--- config.mk ---
export PLATFORM = ihp-sg13g2
export DESIGN_NAME = input_debounce
export DESIGN_NICKNAME = d
export VERILOG_FILES = /design/src/rtl/input_debounce.sv
export SDC_FILE = /design/constraint.sdc
export NUM_CORES = 1
export LEC_CHECK = 0
export BUFFER_PORTS_ARGS = -buffer_cell sg13g2_buf_2
export CAP_MARGIN = 20
export CORE_ASPECT_RATIO = 1.75
export CORE_MARGIN = 25
export CORE_UTILIZATION = 57
export CTS_BUF_LIST = sg13g2_buf_4 sg13g2_buf_8
export DETAILED_ROUTE_END_ITERATION = 10
export HOLD_SLACK_MARGIN = 0.08
export PLACE_DENSITY = 0.79
export SYNTH_ARGS = -nofsm -noshare
export SYNTH_HDL_FRONTEND = slang
export SYNTH_SLANG_ARGS = --single-unit
--- constraint.sdc ---
create_clock -name clk -period 1.2 [get_ports clk]
set_input_delay 0.06 -clock clk [delete_from_list [all_inputs] [get_ports clk]]
set_output_delay 0.06 -clock clk [all_outputs]
set_load 0.02 [all_outputs]
--- src/rtl/input_debounce.sv ---
// Synchronises, debounces and holds the board buttons and switches as stable levels,
// with registered one-cycle press/release pulses per button and a switch-change pulse.
module input_debounce #(
    parameter int DEBOUNCE_CYCLES = 1000000,
    parameter int CNT_W           = 20,
    parameter int NBTN            = 5,
    parameter int NSW             = 16
) (
    input  logic            clk,
    input  logic            rst,
    input  logic [NBTN-1:0] in_btn_raw,
    input  logic [NSW-1:0]  in_swi_raw,
    output logic [NBTN-1:0] out_butten,
    output logic [NSW-1:0]  out_swi,
    output logic [NBTN-1:0] out_btn_press,
    output logic [NBTN-1:0] out_btn_release,
    output logic            out_swi_changed
);

    localparam int NCH = NBTN + NSW;
    localparam logic [CNT_W-1:0] CNT_LAST = CNT_W'(DEBOUNCE_CYCLES - 1);

    logic [NCH-1:0]   raw;
    logic [NCH-1:0]   s1_p0;
    logic [NCH-1:0]   s2_p1;
    logic [NCH-1:0]   stb_p2;
    logic [NCH-1:0]   differ;
    logic [NCH-1:0]   accept;
    logic [CNT_W-1:0] cnt     [NCH];
    logic [CNT_W-1:0] cnt_nxt [NCH];
    logic [NBTN-1:0]  press_p2;
    logic [NBTN-1:0]  release_p2;
    logic             swi_changed_p2;

    // Counter saturates at CNT_LAST by returning to zero on accept; never wraps.
    function automatic logic [CNT_W-1:0] cnt_step(input logic dif, input logic [CNT_W-1:0] c);
        if (!dif || (c == CNT_LAST))
            return '0;
        return c + CNT_W'(1);
    endfunction

    assign raw = {in_swi_raw, in_btn_raw};

    always_comb begin
        differ = s2_p1 ^ stb_p2;
        accept = '0;
        for (int i = 0; i < NCH; i++) begin
            cnt_nxt[i] = cnt_step(differ[i], cnt[i]);
            accept[i]  = differ[i] && (cnt[i] == CNT_LAST);
        end
    end

    always_ff @(posedge clk or negedge rst) begin
        if (!rst) begin
            s1_p0          <= '0;
            s2_p1          <= '0;
            stb_p2         <= '0;
            press_p2       <= '0;
            release_p2     <= '0;
            swi_changed_p2 <= 1'b0;
            for (int i = 0; i < NCH; i++)
                cnt[i] <= '0;
        end else begin
            // stage p0/p1: two-flop synchroniser
            s1_p0 <= raw;
            s2_p1 <= s1_p0;
            // stage p2: accept flips the stable level toward s2, pulses coincide with it
            stb_p2         <= stb_p2 ^ accept;
            press_p2       <= accept[NBTN-1:0] & s2_p1[NBTN-1:0];
            release_p2     <= accept[NBTN-1:0] & ~s2_p1[NBTN-1:0];
            swi_changed_p2 <= |accept[NCH-1:NBTN];
            for (int i = 0; i < NCH; i++)
                cnt[i] <= cnt_nxt[i];
        end
    end

    assign out_butten      = stb_p2[NBTN-1:0];
    assign out_swi         = stb_p2[NCH-1:NBTN];
    assign out_btn_press   = press_p2;
    assign out_btn_release = release_p2;
    assign out_swi_changed = swi_changed_p2;

endmodule

==> results of run 1 <==
## final cells by class
cell class / instances / share of cell area (%)
Clock buffer: 81 / 3.88
Sequential cell: 494 / 49.3
Inverter: 69 / 0.762
Clock inverter: 1 / 0.0147
Multi-Input combinational cell: 1618 / 35.4
Timing Repair Buffer: 562 / 10.7
## synth_stat cells, drive strengths merged
cell / number / area [um^2]
nand3: 111 / 1010
inv: 69 / 376
mux2: 19 / 345
and3: 14 / 178
nor2: 446 / 3260
nor3: 35 / 332
xnor2: 176 / 2550
dfrbpq: 494 / 24200
a21oi: 20 / 198
o21ai: 21 / 191
nand3b: 8 / 102
or2: 23 / 209
xor2: 227 / 3290
buf: 324 / 4000
and4: 60 / 871
nor4: 75 / 947
nand2b: 15 / 142
a21o: 1 / 12.7
or3: 21 / 267
and2: 54 / 490
nor2b: 20 / 181
nand4: 116 / 1260
nand2: 150 / 1090
or4: 6 / 87.1
## logic make-up after synthesis
group	synth area share, %
AO/OA/AOI/OAI	0.879
multiplexers	0.756
buffers and inverters	9.61
AND/OR/NAND/NOR	22.9
XOR/XNOR	12.8
flip-flops	53.1
## metrics by stage
step	total power, mW	cells	hold WS (ps)
floorplan	23.3	2505	92.2
global placement	23.6	2598	151
detailed placement	23.6	2599	151
CTS	32.5	2722	107
global route	33.2	2825	108
finish	32.4	2825	134
## flip-flops by register name (all words and copies together) (netlist names)
name and flops:
cnt 420, s2_p1 21, stb_p2 21, out_btn_release 5, out_btn_press 5, out_swi_changed 1, s1_p0 21
## final timing paths
check / startpoint / to / slack, ps / depth (start not counted)
setup / recovery: cnt[120]$_DFF_PN0_ / cnt[134]$_DFF_PN0_ / -30 / 7
hold / removal: rst / cnt[417]$_DFF_PN0_ / 130 / 2
setup reg to reg: cnt[120]$_DFF_PN0_ / cnt[134]$_DFF_PN0_ / -30 / 7
hold reg to reg: s1_p0[17]$_DFF_PN0_ / s2_p1[17]$_DFF_PN0_ / 190 / 0
max in group asynchronous: rst / cnt[36]$_DFF_PN0_ / 570 / 5
min in group clk: in_swi_raw[5] / s1_p0[10]$_DFF_PN0_ / 180 / 2
## what timing repair did
| action | in CTS | in global routing |
|---|---|---|
| gates resized for setup | 31 | 187 |
| hold endpoints to repair | 21 | 0 |
| setup buffers | 20 | 104 |
| endpoints found under the setup margin | 138 | 369 |
| pin swaps | 25 | 135 |
| hold buffers | 21 | 0 |
## routing by layer
layer   up-vias  routed length [um]
Metal1     9136                   -
Metal2     7781               40800
Metal3      419               22300
Metal4        0                2740
Metal5        -                   0
## power breakdown
part / internal [mW] / switching (mW) / total (mW)
registers: 22.5 / 0.0920 / 22.6
clock network: 4.97 / 3.93 / 8.90
logic: 0.393 / 0.535 / 0.928
total: 27.9 / 4.56 / 32.4
## worst max-delay path, stage by stage (launching register included)
cell      delay [ps]
dfrbpq_2         190
nand4_1          170
nor4_2           190
buf_2            160
buf_1             80
nand4_1          140
xor2_1           130
nor2_1            60
## cells in the final DEF, fill, tap and decap left out, drive strengths merged, types with 23 or more instances in the layout
master | Yosys | layout
xor2 | 227 | 227
nor2 | 446 | 446
nand3 | 111 | 111
and4 | 60 | 60
nand2 | 150 | 150
or2 | 23 | 23
buf | 324 | 622
nand4 | 116 | 116
inv | 69 | 70
nor3 | 35 | 35
xnor2 | 176 | 176
dfrbpq | 494 | 494
nor4 | 75 | 75
and2 | 54 | 54
==> results.md, run 1 <==
- Status: complete, but fails checks
- Violated checks: max-fanout violations, negative setup slack
- Initial antenna violation count: 0
- Metal4 layer usage reported by global route: 0.243%
- Syn avg cell area: 18.2 um^2
- Starting density of the core: 57.8%
- Routability Congestion: 0.499
- Die area: 112000 um^2
- Final Worst Setup Slack: -29.4 ps
- Yosys reg bits: 494
- Actual slew at the worst max-slew pin: 291 ps
- FILL cells: 3728
- Post-synth cell types: 33
- # diodes: 0
- Worst min path class: input pin to async pin
- Pins over their fanout limit: 1
- Fin crit period: 1230 ps
- Residual DRC: 0
- Iteration-0 DRC count of the detailed router: 862
- DR WL/cell: 23.3 um
- H-tree levels: 4
- Largest net degree at the start of global routing: 17
- Lkg Pwr: 2160 nW
- Power per cell area: 658 nW/um^2
- Worst-Skew Late Latency: 350 ps
- Root Driver: buf_8
- Peak supply drop: 13.1 mV
- Worst slew margin: 88.4%
- Dpl ws: -55.8 ps
- CTS Buf Count: 79
- GRT Resource Usage Total: 7.58%
- Finished Core Util: 62.4%
- Mapped Area: 45600 um^2
- Port buffer count: 54
- Busiest grt layer: Metal2
- Data arrival, critical path: 1450 ps
- Die Span Y: 424 um
- CP Launch Type: flop
- Clock sinks: 494
- Clock buffer depth: 3
- Grt Metal2 use: 22.0%
- Nets: 2847
- Number of I/O pins: 55
- Final hold viol count: 0
- Die Wd: 264 um
- Syn. warnings: 1
- Row cnt: 98
- Max Cap Violations: 0
- Crit path max fanout: 7
- Via count: 17300
- Area growth syn-to-layout: 8.10%
- Synth Net Count: 2528
- CTS tree: done
- Reg clk slew, reported paths: 30 ps
- First-pass GRT wire length: 107000 um
- Period utilization: 102%
- Setup Total Neg Slack: -50.4 ps
- Vias in the first global route: 17200
- Post-route cell area: 49300 um^2
- Sequential share of the synthesized area: 53.1%
- Drt pass-1 iters: 5
- Post-synthesis cell count: 2505
- Share of layout cells above drive strength 1: 15.1%
- GR Util Metal3: 9.43%
- Total global routing overflow: 0
- WS Path Type: flop to flop
- RSZ-0062 raised after global routing: yes
- Reg area: 24300 um^2
- Core Region: 78900 um^2
- Max Clock Skew: 9.68 ps
- Area of the multi-input gates: 17400 um^2
- Post-DP Area: 45100 um^2
- Fmax: 0.813 GHz
- Hpwl dp: 47400 um
- CP Capture Type: flop
- DR vias/cell: 6.14
- Worst Path Required: 1420 ps
- Final Max Slew Viols: 0
- Remaining antenna violation count after routing: 0
- DRT Wirelength: 65900 um
- Well Taps: 0
- Final setup fails: 4
(Power assumes the default switching activity.)
==> inputs of run 2 (changes only) <==
--- a/config.mk
+++ b/config.mk
@@ -14,6 +14,7 @@
 export DETAILED_ROUTE_END_ITERATION = 10
 export HOLD_SLACK_MARGIN = 0.08
 export PLACE_DENSITY = 0.79
+export REMOVE_ABC_BUFFERS = 1
 export SYNTH_ARGS = -nofsm -noshare
 export SYNTH_HDL_FRONTEND = slang
 export SYNTH_SLANG_ARGS = --single-unit
==> results.md, run 2 (synthesized netlist as in run 1, its figures left out) <==
- Die Wd: 264 um (unchanged)
- Worst min path class: input pin to async pin
- Vias in the first global route: 16900 (-2.0%)
- FILL cells: 3751 (+0.62%)
- Fmax: 0.769 GHz (-5.5%)
- RSZ-0062 raised after global routing: yes
- Share of layout cells above drive strength 1: 15.4% (+0.33 points)
- Die area: 112000 um^2 (unchanged)
- DR vias/cell: 6.19 (+0.84%)
- Lkg Pwr: 2160 nW (-0.37%)
- Internal Pwr Total: 27.8 mW (about the same)
- H-tree levels: 4 (unchanged)
- Period utilization: 108% (+6.0 points)
- Placed Cells: 2586 (-0.50%)
- Commonest non-fill, non-tap cell in the layout: dfrbpq_1
- Metal3 wire length: 22400 um (+0.48%)
- DR top layer: Metal4
- GRT Resource Usage Total: 7.53% (-0.054 points)
- Reg clk slew, reported paths: 30 ps (about the same)
- First-pass GRT wire length: 105000 um (-1.3%)
- Violated checks: max-fanout violations, negative setup slack
- Worst Path Required: 1430 ps (about the same)
- CTS Buf Count: 79 (unchanged)
- Largest Register: cnt
- Number of I/O pins: 55 (unchanged)
- Commonest non-fill, non-tap cells in the layout: 444 x dfrbpq_1, 425 x nor2_1, 350 x buf_1
- Clock power share: 27.5% (about the same)
- Drt pass-1 iters: 4 (-1)
- Peak supply drop: 12.2 mV (-7.0%)
- Tot Pwr: 32.4 mW (about the same)
- CTS tree: done
- Hpwl dp: 46600 um (-1.7%)
- Fin crit period: 1300 ps (+71.4 ps)
- Port buffer count: 54 (unchanged)
- Area of the multi-input gates: 17500 um^2 (+0.46%)
- Residual DRC: 0 (unchanged)
- Final Max Slew Viols: 0 (unchanged)
- Clock buffer depth: 3 (unchanged)
- Sequential share of power: 69.6% (about the same)
- Final hold viol count: 0 (unchanged)
- Post-route insts no fill: 2816 (-0.32%)
- Largest net degree at the start of global routing: 17 (unchanged)
- Clock sinks: 494 (unchanged)
- Sw Pwr: 4.57 mW (+0.29%)
- Routability Congestion: 0.489 (-2.1%)
- Status: complete, but fails checks
- CP Launch Type: flop
- Worst-Skew Late Latency: 350 ps (about the same)
- Reg2reg path depth: 7 (unchanged)
- Finished Core Util: 62.4% (about the same)
- Core Region: 78900 um^2 (unchanged)
- Reg area: 24300 um^2 (about the same)
- Switching part of the total: 14.1% (+0.043 points)
- Power per cell area: 658 nW/um^2 (about the same)
- Final Worst Setup Slack: -101 ps (-71.4 ps)
- Setup Total Neg Slack: -1420 ps (-1370 ps)
- Initial antenna violation count: 0 (unchanged)
- CP Capture Type: flop
- Total global routing overflow: 0 (unchanged)
- WS Path Type: flop to flop
- Max Cap Violations: 0 (unchanged)
- Well Taps: 0 (unchanged)
- DR WL/cell: 23.4 um (+0.58%)
- Area growth syn-to-layout: 8.01% (about the same)
- Starting density of the core: 57.8% (unchanged)
- # diodes: 0 (unchanged)
- Max reg flops: 420 (unchanged)
- Metal2 Wirelength: 41200 um (+0.95%)
- Worst slew margin: 88.6% (+0.20 points)
- Hold_ws: 112 ps (-22.4 ps)
- Data arrival, critical path: 1530 ps (+80 ps)
- Logic pwr share: 2.8% (about the same)
- Row cnt: 98 (unchanged)
- CP Launch Point: cnt[396]$_DFF_PN0_
- Final setup fails: 20 (+16)
- Die Span Y: 424 um (unchanged)
- Pins over their fanout limit: 1 (unchanged)
- Root Driver: buf_8
- Iteration-0 DRC count of the detailed router: 1013 (+18%)
- Remaining antenna violation count after routing: 0 (unchanged)
- DRT Wirelength: 66000 um (+0.26%)
- R2r startpoint: cnt[396]$_DFF_PN0_
- Crit path max fanout: 7 (unchanged)
- Metal4 Routed Length: 2410 um (-12%)
- Max Clock Skew: 8.75 ps (-0.933 ps)
- Via count: 17400 (+0.52%)
- Actual slew at the worst max-slew pin: 286 ps (-5.06 ps)
- Nets: 2838 (-0.32%)
[run 2: cell types whose count changed in the layout (fill, tap and decap cells not counted), moves of 4 or more]
cell and delta:
nand2b_1 +4, buf_8 -4, nand2_2 +4, buf_2 -6, nand2_1 -4, nor4_1 -5
nand2b_2 -4, nor4_2 +5
[run 2: worst max-delay path, cell delays in order, from the launching register on]
cell	delay, ps
dfrbpq_1	220
nand3_1	180
nor4_1	190
nand4_1	240
nand2_2	130
buf_2	110
buf_8	80
nor2_1	40
[run 2: area by class of cell]
class                      instances  share of cell area, %
clock inverter                     1                 0.0147
multi-input combinational       1618                   35.6
inverter                          69                  0.763
timing repair buffer             553                   10.4
clock buffer                      81                   3.88
sequential                       494                   49.3
[run 2: timing repair]
item,CTS,global route
resized for setup,22,221
hold buffers,21,0
setup buffers,17,113
hold endpoints to repair,21,0
setup endpoints to repair,101,342
pin swaps,20,141
[run 2: per-stage QoR]
stage	setup WS, ps	cell area [um^2]
after floorplan	-278	41600
after global placement	-77.4	44900
after detailed placement	-121	44900
after CTS	0.685	47400
after global routing	-203	49200
final	-101	49200
[run 2: metal layers]
layer	GRT usage (%)	vias to the layer above
Metal3	9.20	405
Metal2	22.2	7894
Metal5	0	-
Metal1	-	9127
Metal4	0.104	0
[run 2: power by group through the flow]
stage,Clock (mW),Combinational [mW],Sequential [mW]
2_1_floorplan,0,0.238,22.8
3_3_place_gp,0,0.758,22.8
3_5_place_dp,0,0.791,22.8
4_1_cts,9.05,0.843,22.6
5_1_grt,9.65,1.02,22.6
6_report,8.92,0.918,22.6
[run 2: final timing paths]
kind | endpoint | slack (ps)
min in group clk | s1_p0[13]$_DFF_PN0_ | 170
setup / recovery | cnt[398]$_DFF_PN0_ | -100
hold / removal | cnt[72]$_DFF_PN0_ | 110
hold reg to reg | s2_p1[2]$_DFF_PN0_ | 190
setup reg to reg | cnt[398]$_DFF_PN0_ | -100
max in group asynchronous | cnt[164]$_DFF_PN0_ | 620
==> inputs of run 3 (changes only) <==
--- a/config.mk
+++ b/config.mk
@@ -5,15 +5,16 @@
 export SDC_FILE = /design/constraint.sdc
 export NUM_CORES = 1
 export LEC_CHECK = 0
+export ABC_AREA = 1
 export BUFFER_PORTS_ARGS = -buffer_cell sg13g2_buf_2
 export CAP_MARGIN = 20
 export CORE_ASPECT_RATIO = 1.75
 export CORE_MARGIN = 25
-export CORE_UTILIZATION = 57
+export CORE_UTILIZATION = 56
 export CTS_BUF_LIST = sg13g2_buf_4 sg13g2_buf_8
 export DETAILED_ROUTE_END_ITERATION = 10
 export HOLD_SLACK_MARGIN = 0.08
-export PLACE_DENSITY = 0.79
+export PLACE_DENSITY = 0.78
 export REMOVE_ABC_BUFFERS = 1
 export SYNTH_ARGS = -nofsm -noshare
 export SYNTH_HDL_FRONTEND = slang
==> results.md, run 3 <==
- Die area: 102000 um^2 (-8.7%)
- Drt pass-1 iters: 5 (+1)
- Post-synthesis cell count: 2416 (-3.6%)
- Actual slew at the worst max-slew pin: 259 ps (-26.7 ps)
- Lkg Pwr: 1510 nW (-30%)
- Peak supply drop: 10.9 mV (-10%)
- Area growth syn-to-layout: 32.2%
- Metal2 Wirelength: 49000 um (+19%)
- WS Path Type: flop to flop
- Hpwl dp: 48800 um (+4.6%)
- Reg2reg path depth: 13 (+6)
- Status: complete, but fails checks
- Data arrival, critical path: 2010 ps (+480 ps)
- DR vias/cell: 5.93 (-4.2%)
- Total global routing overflow: 0 (unchanged)
- Die Wd: 252 um (-4.3%)
- Row cnt: 93 (-5.1%)
- Worst slew margin: 89.7% (+1.1 points)
- Period utilization: 149% (+40 points)
- Fin crit period: 1780 ps (+482 ps)
- Largest Register: cnt
- Clock sinks: 494 (unchanged)
- Vias in the first global route: 19600 (+16%)
- Routability Congestion: 0.482 (-1.5%)
- Reg clk slew, reported paths: 30 ps (about the same)
- Clock buffer depth: 3 (unchanged)
- Metal4 Routed Length: 5640 um (+130%)
- Well Taps: 0 (unchanged)
- CP Launch Point: cnt[80]$_DFF_PN0_
- First-pass GRT wire length: 120000 um (+14%)
- Remaining antenna violation count after routing: 0 (unchanged)
- Die Span Y: 404 um (-4.7%)
- Final hold viol count: 0 (unchanged)
- DRT Wirelength: 80300 um (+22%)
- Finished Core Util: 75.0% (+13 points)
- Share of layout cells above drive strength 1: 28.7% (+13 points)
- Tot Pwr: 32.7 mW (+1.0%)
- Power per cell area: 616 nW/um^2 (-6.4%)
- # diodes: 0 (unchanged)
- RSZ-0062 raised after global routing: yes
- Commonest non-fill, non-tap cell in the layout: buf_1
- Largest net degree at the start of global routing: 17 (unchanged)
- FILL cells: 2751 (-27%)
- Final Worst Setup Slack: -583 ps (-482 ps)
- Pins over their fanout limit: 1 (unchanged)
- Final Max Slew Viols: 0 (unchanged)
- Port buffer count: 54 (unchanged)
- CTS Buf Count: 79 (unchanged)
- Residual DRC: 0 (unchanged)
- CTS tree: done
- Iteration-0 DRC count of the detailed router: 1425 (+41%)
- Initial antenna violation count: 0 (unchanged)
- Dpl ws: -435 ps (-314 ps)
- CP Launch Type: flop
- Core Region: 70900 um^2 (-10%)
- Max Clock Skew: 12.8 ps (+4.07 ps)
- Post-synth top area cell: dfrbpq_1
- Hold_ws: 148 ps (+36.2 ps)
- Syn avg cell area: 16.6 um^2 (-8.6%)
- Root Driver: buf_8
- Final setup fails: 291 (+1400%)
- Crit path max fanout: 4 (-3)
- Reg2reg setup slack: -580 ps (-480 ps)
- Violated checks: max-fanout violations, negative setup slack
- Synth area leaders: dfrbpq_1 60%, nor2_1 9.2%, nor3_1 7.9%
- Worst min path class: input pin to async pin
- Synth top area share: 60.2% (+7.1 points)
- Via count: 20800 (+19%)
- Commonest non-fill, non-tap cells in the layout: 731 x buf_1, 448 x dfrbpq_1, 415 x nor2_1
- Number of I/O pins: 55 (unchanged)
- DR WL/cell: 22.9 um (-2.4%)
- End of the worst register-to-register path: cnt[99]$_DFF_PN0_
- H-tree levels: 4 (unchanged)
- GRT Resource Usage Total: 9.25% (+1.7 points)
- CP Capture Type: flop
- Fmax: 0.561 GHz (-27%)
- Max reg flops: 420 (unchanged)
- Syn. warnings: 1 (unchanged)
- Top_reg_cell synth: dfrbpq_1
- Most common cell in the synthesized netlist: nor2_1
- Sequential share of the synthesized area: 60.2% (+7.1 points)
- Mapped Area: 40200 um^2 (-12%)
- Commonest cells post-synth: 509 x nor2_1, 494 x dfrbpq_1, 386 x inv_1, 351 x nor3_1, 160 x nand2_1
- Post-synth cell types: 30 (-9.1%)
- Starting density of the core: 56.7% (-1.1 points)
- Yosys reg bits: 494 (unchanged)
- Worst Path Required: 1420 ps (about the same)
- Worst setup path endpoint: cnt[99]$_DFF_PN0_
- Worst-Skew Late Latency: 350 ps (about the same)
- Max Cap Violations: 0 (unchanged)
- R2r startpoint: cnt[80]$_DFF_PN0_
- Metal3 wire length: 25600 um (+14%)
- Nets: 3529 (+24%)
run 3: cell types whose count changed after synthesis, sizes merged, moves of 91 or more:
cell   delta
xnor2   -171
inv     +318
buf     -290
nor3    +391
nor2     +91
xor2    -211
run 3: critical path, cell delays in order, from the launching register on:
cell and delay (ps):
dfrbpq_2 200, nand2_2 60, nor3_2 140, nand4_1 150
buf_4 120, nor3_2 120, nand3_1 160, nor3_2 140
nand3_1 160, nor3_2 180, nand2_2 90, nand2_2 50
nand2_2 50, nor2_2 50
run 3: routing by layer:
metal / vias up / track usage (%) / share of wire [%]
Metal1: 10400 / - / -
Metal2: 9506 / 27.4 / 61
Metal3: 844 / 10.9 / 32
Metal4: 2 / 0.548 / 7.0
Metal5: - / 0 / 0.0037
run 3: logic make-up after synthesis:
family	after synthesis	synth area share (%)
AO/OA/AOI/OAI	61	1.41
buffers and inverters	421	5.87
AND/OR/NAND/NOR	1401	30.9
flip-flops	494	60.2
multiplexers	18	0.813
XOR/XNOR	21	0.759
run 3: layout make-up:
class	count	area (um^2)	area share [%]
flip-flops and latches	494	24300	45.7
repair buffers	1043	9250	17.4
multi-input cells	1501	15300	28.8
clock buffers	81	1910	3.60
inverters	387	2360	4.45
clock inverters	1	7.26	0.0137
run 3: worst min-delay path by stage:
| stage | start | end | slack (ps) | cells past startpoint |
|---|---|---|---|---|
| 2_1_floorplan | in_btn_raw[0] | s1_p0[0]$_DFF_PN0_ | 90 | 0 |
| 3_3_place_gp | in_swi_raw[0] | s1_p0[5]$_DFF_PN0_ | 150 | 1 |
| 3_5_place_dp | in_swi_raw[4] | s1_p0[9]$_DFF_PN0_ | 150 | 1 |
| 4_1_cts | rst | cnt[128]$_DFF_PN0_ | 130 | 2 |
| 5_1_grt | rst | cnt[128]$_DFF_PN0_ | 110 | 2 |
| 6_report | rst | cnt[128]$_DFF_PN0_ | 150 | 2 |
run 3: repair_timing:
action | CTS | global route
setup endpoints to repair | 314 | 404
pin swaps | 67 | 143
resized for setup | 203 | 490
hold buffers | 21 | 0
setup buffers | 306 | 275
endpoints found under the hold margin | 21 | 0
run 3: report_power, final:
group / total (mW) / internal [mW] / switching, mW
logic: 1.14 / 0.492 / 0.651
clock network: 9.05 / 4.97 / 4.08
registers: 22.5 / 22.5 / 0.0816
run 3: stage by stage:
step / cells / instance area, um^2 / setup TNS [ps]
global placement: 3122 / 45900 / -28960
global route: 3507 / 53100 / -96440
detailed placement: 3124 / 45900 / -42850
finish: 3507 / 53100 / -59200
CTS: 3496 / 50900 / -57030
floorplan: 2382 / 39900 / -34840
